### src/rtl/apb_arb_pkg.sv
// Shared types and defaults for the two-requester APB arbiter.
package apb_arb_pkg;
  localparam int DEF_ADDR_W  = 8;
  localparam int DEF_DATA_W  = 8;
  localparam int DEF_TIMEOUT = 16;

  localparam logic [7:0] SLAVE2_BASE = 8'h80;

  typedef enum logic [1:0] {
    ST_IDLE   = 2'd0,
    ST_SETUP  = 2'd1,
    ST_ACCESS = 2'd2
  } state_e;
endpackage

### src/rtl/apb_arbiter_if.sv
// Requester-side handshakes and APB master bus of the arbiter, bundled together.
interface apb_arbiter_if
  import apb_arb_pkg::*;
#(
  parameter int ADDR_W = DEF_ADDR_W,
  parameter int DATA_W = DEF_DATA_W
);
  logic              req0, req1, wr0, wr1;
  logic [ADDR_W-1:0] addr0, addr1;
  logic [DATA_W-1:0] wdata0, wdata1;
  logic              done0, done1, err;
  logic [DATA_W-1:0] rdata;
  logic              psel1, psel2, penable, pwrite;
  logic [ADDR_W-1:0] paddr;
  logic [DATA_W-1:0] pwdata, prdata;
  logic              pready, pslverr;

  modport master (
    input  req0, req1, wr0, wr1, addr0, addr1, wdata0, wdata1, prdata, pready, pslverr,
    output done0, done1, rdata, err, psel1, psel2, penable, pwrite, paddr, pwdata
  );

  modport slave (
    output req0, req1, wr0, wr1, addr0, addr1, wdata0, wdata1, prdata, pready, pslverr,
    input  done0, done1, rdata, err, psel1, psel2, penable, pwrite, paddr, pwdata
  );
endinterface

### src/rtl/apb_rr_arbiter.sv
// Two-way round-robin grant with an eligibility mask and a registered last-grant pointer.
module apb_rr_arbiter
  import apb_arb_pkg::*;
(
  input  logic       clk,
  input  logic       reset,
  input  logic [1:0] i_req,
  input  logic [1:0] i_mask,
  input  logic       i_en,
  output logic [1:0] o_grant
);
  logic [1:0] w_elig;
  logic       r_last;

  assign w_elig = i_req & i_mask;

  always_comb begin
    o_grant = 2'b00;
    if (i_en) begin
      case (w_elig)
        2'b01:   o_grant = 2'b01;
        2'b10:   o_grant = 2'b10;
        2'b11:   o_grant = r_last ? 2'b01 : 2'b10;
        default: o_grant = 2'b00;
      endcase
    end
  end

  // Pointer starts at requester 1 so requester 0 wins the first tie.
  always_ff @(posedge clk) begin
    if (reset) begin
      r_last <= 1'b1;
    end else if (o_grant != 2'b00) begin
      r_last <= o_grant[1];
    end
  end
endmodule

### src/rtl/apb_arbiter.sv
// Arbitrates two requesters onto one APB master port with wait-state timeout.
module apb_arbiter
  import apb_arb_pkg::*;
#(
  parameter int ADDR_W  = DEF_ADDR_W,
  parameter int DATA_W  = DEF_DATA_W,
  parameter int TIMEOUT = DEF_TIMEOUT
) (
  input logic           clk,
  input logic           reset,
  apb_arbiter_if.master bus
);
  localparam int WAIT_W = $clog2(TIMEOUT + 1);

  state_e            r_state;
  logic              r_owner, r_wr, r_done0, r_done1, r_err;
  logic [ADDR_W-1:0] r_addr;
  logic [DATA_W-1:0] r_wdata, r_rdata;
  logic [WAIT_W-1:0] r_wait;
  logic [1:0]        w_grant;
  logic              w_idle, w_busy, w_sel2;

  assign w_idle = (r_state == ST_IDLE);
  assign w_busy = (r_state == ST_SETUP) || (r_state == ST_ACCESS);
  assign w_sel2 = (r_addr >= ADDR_W'(SLAVE2_BASE));

  // A requester being told done this cycle still shows req; mask it out.
  apb_rr_arbiter u_rr (
    .clk    (clk),
    .reset  (reset),
    .i_req  ({bus.req1, bus.req0}),
    .i_mask ({~r_done1, ~r_done0}),
    .i_en   (w_idle),
    .o_grant(w_grant)
  );

  always_ff @(posedge clk) begin
    if (w_idle && (w_grant != 2'b00)) begin
      r_owner <= w_grant[1];
      r_wr    <= w_grant[1] ? bus.wr1    : bus.wr0;
      r_addr  <= w_grant[1] ? bus.addr1  : bus.addr0;
      r_wdata <= w_grant[1] ? bus.wdata1 : bus.wdata0;
    end
  end

  always_ff @(posedge clk) begin
    if (reset) begin
      r_state <= ST_IDLE;
      r_wait  <= '0;
      r_done0 <= 1'b0;
      r_done1 <= 1'b0;
      r_rdata <= '0;
      r_err   <= 1'b0;
    end else begin
      r_done0 <= 1'b0;
      r_done1 <= 1'b0;
      r_rdata <= '0;
      r_err   <= 1'b0;
      case (r_state)
        ST_IDLE: begin
          if (w_grant != 2'b00) r_state <= ST_SETUP;
        end
        ST_SETUP: begin
          r_state <= ST_ACCESS;
          r_wait  <= '0;
        end
        ST_ACCESS: begin
          if (bus.pready) begin
            r_state <= ST_IDLE;
            r_done0 <= ~r_owner;
            r_done1 <= r_owner;
            r_rdata <= r_wr ? '0 : bus.prdata;
            r_err   <= bus.pslverr;
            r_wait  <= '0;
          end else if (r_wait == WAIT_W'(TIMEOUT - 1)) begin
            r_state <= ST_IDLE;
            r_done0 <= ~r_owner;
            r_done1 <= r_owner;
            r_err   <= 1'b1;
            r_wait  <= '0;
          end else begin
            r_wait <= r_wait + WAIT_W'(1);
          end
        end
        default: r_state <= ST_IDLE;
      endcase
    end
  end

  // Bus outputs are decoded from state so they drop the cycle after any exit.
  assign bus.psel1   = w_busy & ~w_sel2;
  assign bus.psel2   = w_busy & w_sel2;
  assign bus.penable = (r_state == ST_ACCESS);
  assign bus.pwrite  = w_busy & r_wr;
  assign bus.paddr   = w_busy ? r_addr  : '0;
  assign bus.pwdata  = w_busy ? r_wdata : '0;
  assign bus.done0   = r_done0;
  assign bus.done1   = r_done1;
  assign bus.rdata   = r_rdata;
  assign bus.err     = r_err;
endmodule

### src/flat_wrapper.sv
// flat-port wrapper written by rule: the top's interface ports become plain ports
module apb_arbiter_flat import apb_arb_pkg::*;
#(
  parameter int ADDR_W  = DEF_ADDR_W,
  parameter int DATA_W  = DEF_DATA_W,
  parameter int TIMEOUT = DEF_TIMEOUT
)
  (clk, reset, bus_req0, bus_req1, bus_wr0, bus_wr1, bus_addr0, bus_addr1, bus_wdata0, bus_wdata1, bus_prdata, bus_pready, bus_pslverr, bus_done0, bus_done1, bus_rdata, bus_err, bus_psel1, bus_psel2, bus_penable, bus_pwrite, bus_paddr, bus_pwdata);
  apb_arbiter_if #(.ADDR_W(ADDR_W), .DATA_W(DATA_W)) bus_i ();
  input logic clk;
  input logic reset;
  input wire logic [$bits(bus_i.req0)-1:0] bus_req0;
  input wire logic [$bits(bus_i.req1)-1:0] bus_req1;
  input wire logic [$bits(bus_i.wr0)-1:0] bus_wr0;
  input wire logic [$bits(bus_i.wr1)-1:0] bus_wr1;
  input wire logic [$bits(bus_i.addr0)-1:0] bus_addr0;
  input wire logic [$bits(bus_i.addr1)-1:0] bus_addr1;
  input wire logic [$bits(bus_i.wdata0)-1:0] bus_wdata0;
  input wire logic [$bits(bus_i.wdata1)-1:0] bus_wdata1;
  input wire logic [$bits(bus_i.prdata)-1:0] bus_prdata;
  input wire logic [$bits(bus_i.pready)-1:0] bus_pready;
  input wire logic [$bits(bus_i.pslverr)-1:0] bus_pslverr;
  output wire logic [$bits(bus_i.done0)-1:0] bus_done0;
  output wire logic [$bits(bus_i.done1)-1:0] bus_done1;
  output wire logic [$bits(bus_i.rdata)-1:0] bus_rdata;
  output wire logic [$bits(bus_i.err)-1:0] bus_err;
  output wire logic [$bits(bus_i.psel1)-1:0] bus_psel1;
  output wire logic [$bits(bus_i.psel2)-1:0] bus_psel2;
  output wire logic [$bits(bus_i.penable)-1:0] bus_penable;
  output wire logic [$bits(bus_i.pwrite)-1:0] bus_pwrite;
  output wire logic [$bits(bus_i.paddr)-1:0] bus_paddr;
  output wire logic [$bits(bus_i.pwdata)-1:0] bus_pwdata;
  assign bus_i.req0 = bus_req0;
  assign bus_i.req1 = bus_req1;
  assign bus_i.wr0 = bus_wr0;
  assign bus_i.wr1 = bus_wr1;
  assign bus_i.addr0 = bus_addr0;
  assign bus_i.addr1 = bus_addr1;
  assign bus_i.wdata0 = bus_wdata0;
  assign bus_i.wdata1 = bus_wdata1;
  assign bus_i.prdata = bus_prdata;
  assign bus_i.pready = bus_pready;
  assign bus_i.pslverr = bus_pslverr;
  assign bus_done0 = bus_i.done0;
  assign bus_done1 = bus_i.done1;
  assign bus_rdata = bus_i.rdata;
  assign bus_err = bus_i.err;
  assign bus_psel1 = bus_i.psel1;
  assign bus_psel2 = bus_i.psel2;
  assign bus_penable = bus_i.penable;
  assign bus_pwrite = bus_i.pwrite;
  assign bus_paddr = bus_i.paddr;
  assign bus_pwdata = bus_i.pwdata;
  apb_arbiter #(.ADDR_W(ADDR_W), .DATA_W(DATA_W), .TIMEOUT(TIMEOUT)) u_core (.clk(clk), .reset(reset), .bus(bus_i));
endmodule
### config.mk
export PLATFORM = asap7
export DESIGN_NAME = apb_arbiter_flat
export DESIGN_NICKNAME = d
export VERILOG_FILES = /design/src/rtl/apb_arb_pkg.sv /design/src/rtl/apb_arbiter_if.sv /design/src/rtl/apb_rr_arbiter.sv /design/src/rtl/apb_arbiter.sv /design/src/flat_wrapper.sv
export SDC_FILE = /design/constraint.sdc
export NUM_CORES = 1
export LEC_CHECK = 0
export ABC_AREA = 0
export BUFFER_PORTS_ARGS = -buffer_cell BUFx2_ASAP7_75t_R
export CAP_MARGIN = 5
export CORE_AREA = 1 1 8.5 8.7
export CORNER = WC
export CTS_BUF_LIST = BUFx16f_ASAP7_75t_R
export CTS_CLUSTER_DIAMETER = 10
export DETAILED_ROUTE_END_ITERATION = 8
export DIE_AREA = 0 0 9.5 9.7
export GPL_TIMING_DRIVEN = 0
export PLACE_DENSITY = 0.91
export SYNTH_ARGS = -nofsm -noshare
export SYNTH_HDL_FRONTEND = slang
export SYNTH_SLANG_ARGS = --single-unit
### constraint.sdc
# times in ps, capacitances in fF
create_clock -name clk -period 470 [get_ports clk]
set_input_delay 0 -clock clk [delete_from_list [all_inputs] [get_ports clk]]
set_output_delay 0 -clock clk [all_outputs]
set_load 5 [all_outputs]
==> key figures, run 1 <==
Status
  – Status: finished, final reports clean

Synthesis
  – Cell Area, Synth: 26.8 um2
  – Sequential share of the synthesized area: 40.3%
  – Syn_nets: 256
  – #FFs+latches synth: 37
  – Cells after Synth: 208
  – Syn Area/Cell: 0.129 um2
  – Netlist cell types: 23
  – Yosys Warn Count: 1

Clock network
  – Post-CTS Hold Buffers: 11
  – Cts repair resizes: 0
  – Clock Latency Late Sink: 54 ps
  – CTS tree: done
  – Total CTS buffers: 5
  – Root Driver: BUFx16f
  – CTS sink cnt: 37
  – Postcts setup bufs: 0
  – CTS clk-pin slew, worst paths: 14 ps
  – CTS Buffer Depth: 2
  – Htree depth: 2

STA
  – Fin. max-slew vios: 0
  – Clk_skew: 2.17 ps
  – Tmin final: 441 ps
  – Fin crit share: 93.9%
  – Setup repair after global routing missed its margin: false
  – Endpoints failing setup: 0
  – Fin. Hold Viols: 0
  – WHS: 5.16 ps
  – Achievable frequency: 2270 MHz
  – Max-slew headroom: 65.2%
  – Setup TNS Final: 0 ps
  – Worst slew pin tran: 111 ps
  – Final setup margin: 28.7 ps

Placement
  – PortBufs: 78
  – Global placer's final weighted congestion: 0.512
  – Final HPWL DP: 422 um
  – Worst slack at placement: 70.8 ps

Critical path
  – Worst Reg2Reg Path Length in Cells: 7
  – Worst setup path class: reg2out
  – Startpoint Class: flip-flop
  – WP depth: 6
  – CP max stage delay: 81 ps
  – Slowest cell on crit path: BUFx2
  – FF-to-FF Start: u_core.r_state[1]
  – CP Capture Type: primary output
  – Critical path, cell by cell: BUFx6f, XNOR2x2, BUFx2, BUFx2, NOR2x1, BUFx2
  – CP Max Fanout: 10
  – Crit-path leading delay family: buffers and inverters
  – CP required: 470 ps
  – Most frequent CP cell: BUFx2
  – Crit path launch: u_core.r_state[1]
  – Buffers and inverters on the worst path: 4
  – Worst EP arrival: 441 ps

Global routing
  – Tot GR Track Use: 7.44%
  – Gr ovfl total: 0
  – Vias in the first global route: 2063
  – Wire length of the first global-routing pass: 876 um
  – Largest net degree at the start of global routing: 11

Power and ir drop
  – Final Power: 270 uW
  – Maximum VDD drop: 0.00231 V
  – Power Density: 7380 mW/mm2
  – Cell leakage power: 478 nW

Cells and area
  – Final Util: 65.0%
  – Antenna diode count: 0
  – Syn-to-layout area delta: 36.8%
  – Filler cells: 286
  – Fin nets: 352
  – Share of layout cells above drive strength 1: 57.4%

Detailed routing
  – Antenna-violating nets left: 0
  – Vias per std cell: 5.77
  – Drt first pass iters: 2
  – DR vias: 2082
  – M3 WL: 253 um
  – Drt drc: 0
  – Avg WL per Cell: 1.53 um
  – Starting DRT DRC Count: 24
  – M4 wire length: 83 um
  – WL final: 553 um
  – M2 wire length: 188 um

Floorplanning
  – Die Span Y: 9.70 um
  – Initial Utilization: 47.5%
  – Ports: 79
  – Die area: 92.2 um2
  – Placement Rows: 28
  – Die X: 9.50 um
  – Core area: 56.3 um2

Hold path
  – Worst min path class: in2reg
  – Cell depth of the worst min-delay path: 3
  – Hold Path Origin: bus_prdata[3]

Run
  – Number of max-cap violations: 0
-- cells by family (layout without fill, tap and decap cells) --
kind of cell,after synthesis,in the layout,synth area share (%)
buffers and inverters,53,150,16.0
AO/OA/AOI/OAI,29,29,12.4
flip-flops,37,37,40.3
XOR/XNOR,2,2,1.20
AND/OR/NAND/NOR,87,87,30.0
-- path summary, 6_finish.rpt --
| check | end | slack [ps] |
|---|---|---|
| min | u_core.bus.rdata[3] | 5 |
| max reg2reg | u_core.r_addr[3] | 68 |
| min reg2reg | u_core.r_wait[2] | 103 |
| max | bus_pwdata[6] | 29 |
-- sequential cells by signal (all words and copies together), names as in the netlist --
signal              cells
u_core.r_addr           8
u_core.bus.err          1
u_core.r_owner          1
u_core.u_rr.r_last      1
u_core.r_wait           5
u_core.bus.rdata        8
u_core.r_wr             1
u_core.r_wdata          8
u_core.r_state          2
u_core.bus.done1        1
u_core.bus.done0        1
-- layout make-up --
type | count | area (um2) | share of cell area, %
Clock buffer | 5 | 1.60 | 4.38
Multi-Input combinational cell | 118 | 11.7 | 31.9
Buffer | 33 | 3.41 | 9.32
Inverter | 20 | 0.875 | 2.39
Tap cell | 56 | 1.63 | 4.46
Timing Repair Buffer | 89 | 6.49 | 17.7
Clock inverter | 3 | 0.131 | 0.358
Sequential cell | 37 | 10.8 | 29.5
-- Yosys cell counts --
master	instances	area share, %
AO21x1	1	0.33
AOI21x1	1	0.44
INVx1	20	3.3
NOR2x1	21	6.9
OR3x1	3	0.98
OA21x2	4	1.5
NAND2x1	21	6.9
BUFx6f	11	6.0
XOR2x2	1	0.60
BUFx3	1	0.33
AND4x2	1	0.44
OR2x2	1	0.33
AND3x1	7	2.3
BUFx12f	1	0.98
DFFHQNx1	37	40
OAI21x1	2	0.87
XNOR2x2	1	0.60
OR4x2	7	3.1
BUFx2	20	5.4
AND2x2	13	4.3
OR4x1	13	5.0
OA211x2	20	8.7
AOI22x1	1	0.54
-- power by group --
part	switching [mW]	internal [mW]	total, mW
Combinational	0.0398	0.0455	0.0856
Clock	0.0280	0.0582	0.0862
Sequential	0.00788	0.0905	0.0984
Total	0.0756	0.194	0.270
-- worst reg2reg max path: cells and delay by family (launching register included) --
family | cells | stage delay (ps)
simple gates | 3 | 137
flops | 1 | 78
compound gates | 1 | 60
buf+inv | 3 | 123
-- per-layer routing --
| metal | vias up | track usage [%] | part of all wire [%] |
|---|---|---|---|
| M3 | 143 | 14.6 | 46 |
| M5 | 0 | 2.70 | 4.9 |
| M6 | 0 | 0 | 0 |
| M1 | 864 | - | - |
| M4 | 36 | 4.82 | 15 |
| M7 | - | 0 | 0 |
| M2 | 1039 | 14.4 | 34 |
-- placed cells by master (no fill, tap or decap) --
cell      count
BUFx3         1
XOR2x2        1
NAND2x1      21
OA21x2        4
BUFx2       109
OR3x1         3
OA211x2      20
NOR2x1       21
AOI22x1       1
XNOR2x2       1
AND2x2       13
OR2x2         1
OR4x1        13
AND3x1        7
BUFx16f       5
AND4x2        1
OAI21x1       2
OR4x2         7
BUFx6f       11
INVx1        23
AO21x1        1
DFFHQNx1     37
BUFx12f       1
AOI21x1       1
-- metrics by stage --
stage               std cells  area, um2
detailed placement        342       34.1
floorplan                 208       26.8
finish                    361       36.6
CTS                       361       36.6
global placement          342       34.1
global route              361       36.6
(Power assumes the default switching activity.)
==> run 2, diff against run 1 <==
--- a/config.mk
+++ b/config.mk
@@ -7,15 +7,17 @@
 export LEC_CHECK = 0
 export ABC_AREA = 0
 export BUFFER_PORTS_ARGS = -buffer_cell BUFx2_ASAP7_75t_R
-export CAP_MARGIN = 5
-export CORE_AREA = 1 1 8.5 8.7
+export CAP_MARGIN = 20
+export CELL_PAD_IN_SITES_DETAIL_PLACEMENT = 1
+export CELL_PAD_IN_SITES_GLOBAL_PLACEMENT = 1
+export CORE_AREA = 1 1 9.5 9.7
 export CORNER = WC
 export CTS_BUF_LIST = BUFx16f_ASAP7_75t_R
 export CTS_CLUSTER_DIAMETER = 10
 export DETAILED_ROUTE_END_ITERATION = 8
-export DIE_AREA = 0 0 9.5 9.7
+export DIE_AREA = 0 0 10.5 10.7
 export GPL_TIMING_DRIVEN = 0
-export PLACE_DENSITY = 0.91
+export PLACE_DENSITY = 0.92
 export SYNTH_ARGS = -nofsm -noshare
 export SYNTH_HDL_FRONTEND = slang
 export SYNTH_SLANG_ARGS = --single-unit
==> constraint.sdc (replaced) <==
# times in ps, capacitances in fF
create_clock -name clk -period 470 [get_ports clk]
set_input_delay 0 -clock clk [delete_from_list [all_inputs] [get_ports clk]]
set_output_delay 0 -clock clk [all_outputs]
set_load 10 [all_outputs]
==> run 2 against run 1 <==
Final cell count is 1.4% higher. Cell area is 0.44% higher. Non-clock buffer count shrank 1. Sequential cell count unchanged. Critical endpoint is now bus_pwdata[3]. Highest routed layer unchanged.
==> key figures, run 2 (synthesis gave the netlist of run 1 again) <==
Detailed routing
  – DR vias: 2071
  – M2 wire length: 255 um
  – Antenna-violating nets left: 0
  – M4 wire length: 61 um
  – Avg WL per Cell: 1.74 um
  – Vias per std cell: 5.66
  – M3 WL: 289 um
  – Drt drc: 0
  – Starting DRT DRC Count: 14
  – WL final: 636 um
  – Drt first pass iters: 2

STA
  – Clk_skew: 2.48 ps
  – Setup repair after global routing missed its margin: false
  – Endpoints failing setup: 0
  – Setup TNS Final: 0 ps
  – Achievable frequency: 2280 MHz
  – Tmin final: 438 ps
  – Fin. Hold Viols: 0
  – Fin crit share: 93.2%
  – Worst slew pin tran: 115 ps
  – Fin. max-slew vios: 0
  – Max-slew headroom: 64.2%

Clock network
  – Postcts setup bufs: 0
  – CTS sink cnt: 37
  – Clock Latency Late Sink: 55 ps
  – CTS clk-pin slew, worst paths: 14 ps
  – Root Driver: BUFx16f
  – Htree depth: 2
  – CTS tree: done
  – CTS Buffer Depth: 2
  – Total CTS buffers: 5

Power and ir drop
  – Final Power: 287 uW
  – Cell leakage power: 477 nW
  – Maximum VDD drop: 0.00285 V
  – Power Density: 7810 mW/mm2

Cells and area
  – Commonest non-fill, non-tap cell in the layout: BUFx2
  – Most frequent cells in the layout: 107 x BUFx2, 37 x DFFHQNx1, 21 x NOR2x1, 21 x NAND2x1
  – Share of layout cells above drive strength 1: 58.2%
  – Syn-to-layout area delta: 37.4%
  – Multi-input gate area: 11.7 um2
  – Fin nets: 351
  – Antenna diode count: 0
  – FF/Latch Area: 10.8 um2
  – Filler cells: 525

Floorplanning
  – Die area: 112 um2
  – Die Span Y: 10.7 um
  – Initial Utilization: 37.9%
  – Die X: 10.5 um
  – Core area: 70.5 um2
  – Placement Rows: 31
  – Ports: 79

Status
  – Status: finished, final reports clean

Global routing
  – Largest net degree at the start of global routing: 12
  – Vias in the first global route: 2217
  – Gr ovfl total: 0
  – Tot GR Track Use: 7.18%
  – Wire length of the first global-routing pass: 1010 um

Hold path
  – Worst min path class: in2reg

Critical path
  – CP Capture Type: primary output
  – Worst EP arrival: 438 ps
  – Worst setup path class: reg2out
  – Startpoint Class: flip-flop
  – CP Max Fanout: 10
  – CP required: 470 ps

Run
  – Number of max-cap violations: 0

Placement
  – PortBufs: 78
  – Final HPWL DP: 475 um
  – Global placer's final weighted congestion: 0.541
==> run 2: path summary, 6_finish.rpt <==
kind                     startpoint                 to  slack, ps  cells past startpoint
hold / removal           bus_pready  u_core.r_state[1]          1                      3
setup / recovery  u_core.r_state[0]      bus_pwdata[3]         32                      6
hold reg to reg    u_core.r_wait[2]   u_core.r_wait[2]        105                      2
setup reg to reg  u_core.r_state[1]   u_core.r_addr[4]         69                      7
==> run 2: where the power goes <==
part           switching, mW  total (mW)  internal (mW)
Sequential           0.00795      0.0985         0.0904
Combinational         0.0547       0.101         0.0456
Clock                 0.0295      0.0880         0.0585
Total                 0.0921       0.287          0.195
==> run 2: worst max-delay path, cell delays in order, from the launching register on <==
cell and delay [ps]:
DFFHQNx1 78, BUFx6f 39, XNOR2x2 49, BUFx2 63
BUFx3 67, NOR2x1 25, BUFx2 57
==> run 2: final cells by class <==
class                           instances  share of cell area, %
Tap cell                               62                   4.92
Inverter                               20                   2.38
Clock buffer                            5                   4.36
Buffer                                 33                   9.32
Timing Repair Buffer                   88                   17.4
Clock inverter                          3                  0.476
Multi-Input combinational cell        118                   31.8
Sequential cell                        37                   29.3
==> run 2: stage by stage <==
| stage | utilization, % | worst slack [ps] | std cells | hold slack [ps] | area (um2) |
|---|---|---|---|---|---|
| floorplan | - | 75.6 | 208 | -8.68 | 26.8 |
| global placement | 48.6 | 73.4 | 348 | 29.2 | 34.2 |
| detailed placement | 48.6 | 72.6 | 348 | 30.7 | 34.2 |
| CTS | 52.1 | 10.1 | 366 | 0.340 | 36.8 |
| global route | 52.2 | 16.9 | 366 | 3.17 | 36.8 |
| finish | 52.2 | 31.8 | 366 | 1.45 | 36.8 |
==> run 2: layer usage <==
metal / part of all wire (%) / up-vias / global-route usage, %
M1: - / 862 / -
M2: 40 / 1054 / 14.5
M3: 45 / 121 / 14.3
M4: 9.6 / 34 / 3.35
M5: 4.6 / 0 / 2.91
M6: 0 / 0 / 0
M7: 0 / - / 0
==> run 2: repair_timing <==
item / 4_1_cts / 5_1_grt
resized for setup: 0 / 1
endpoints found under the hold margin: 10 / 0
hold buffers: 10 / 0
endpoints found under the setup margin: 0 / 7
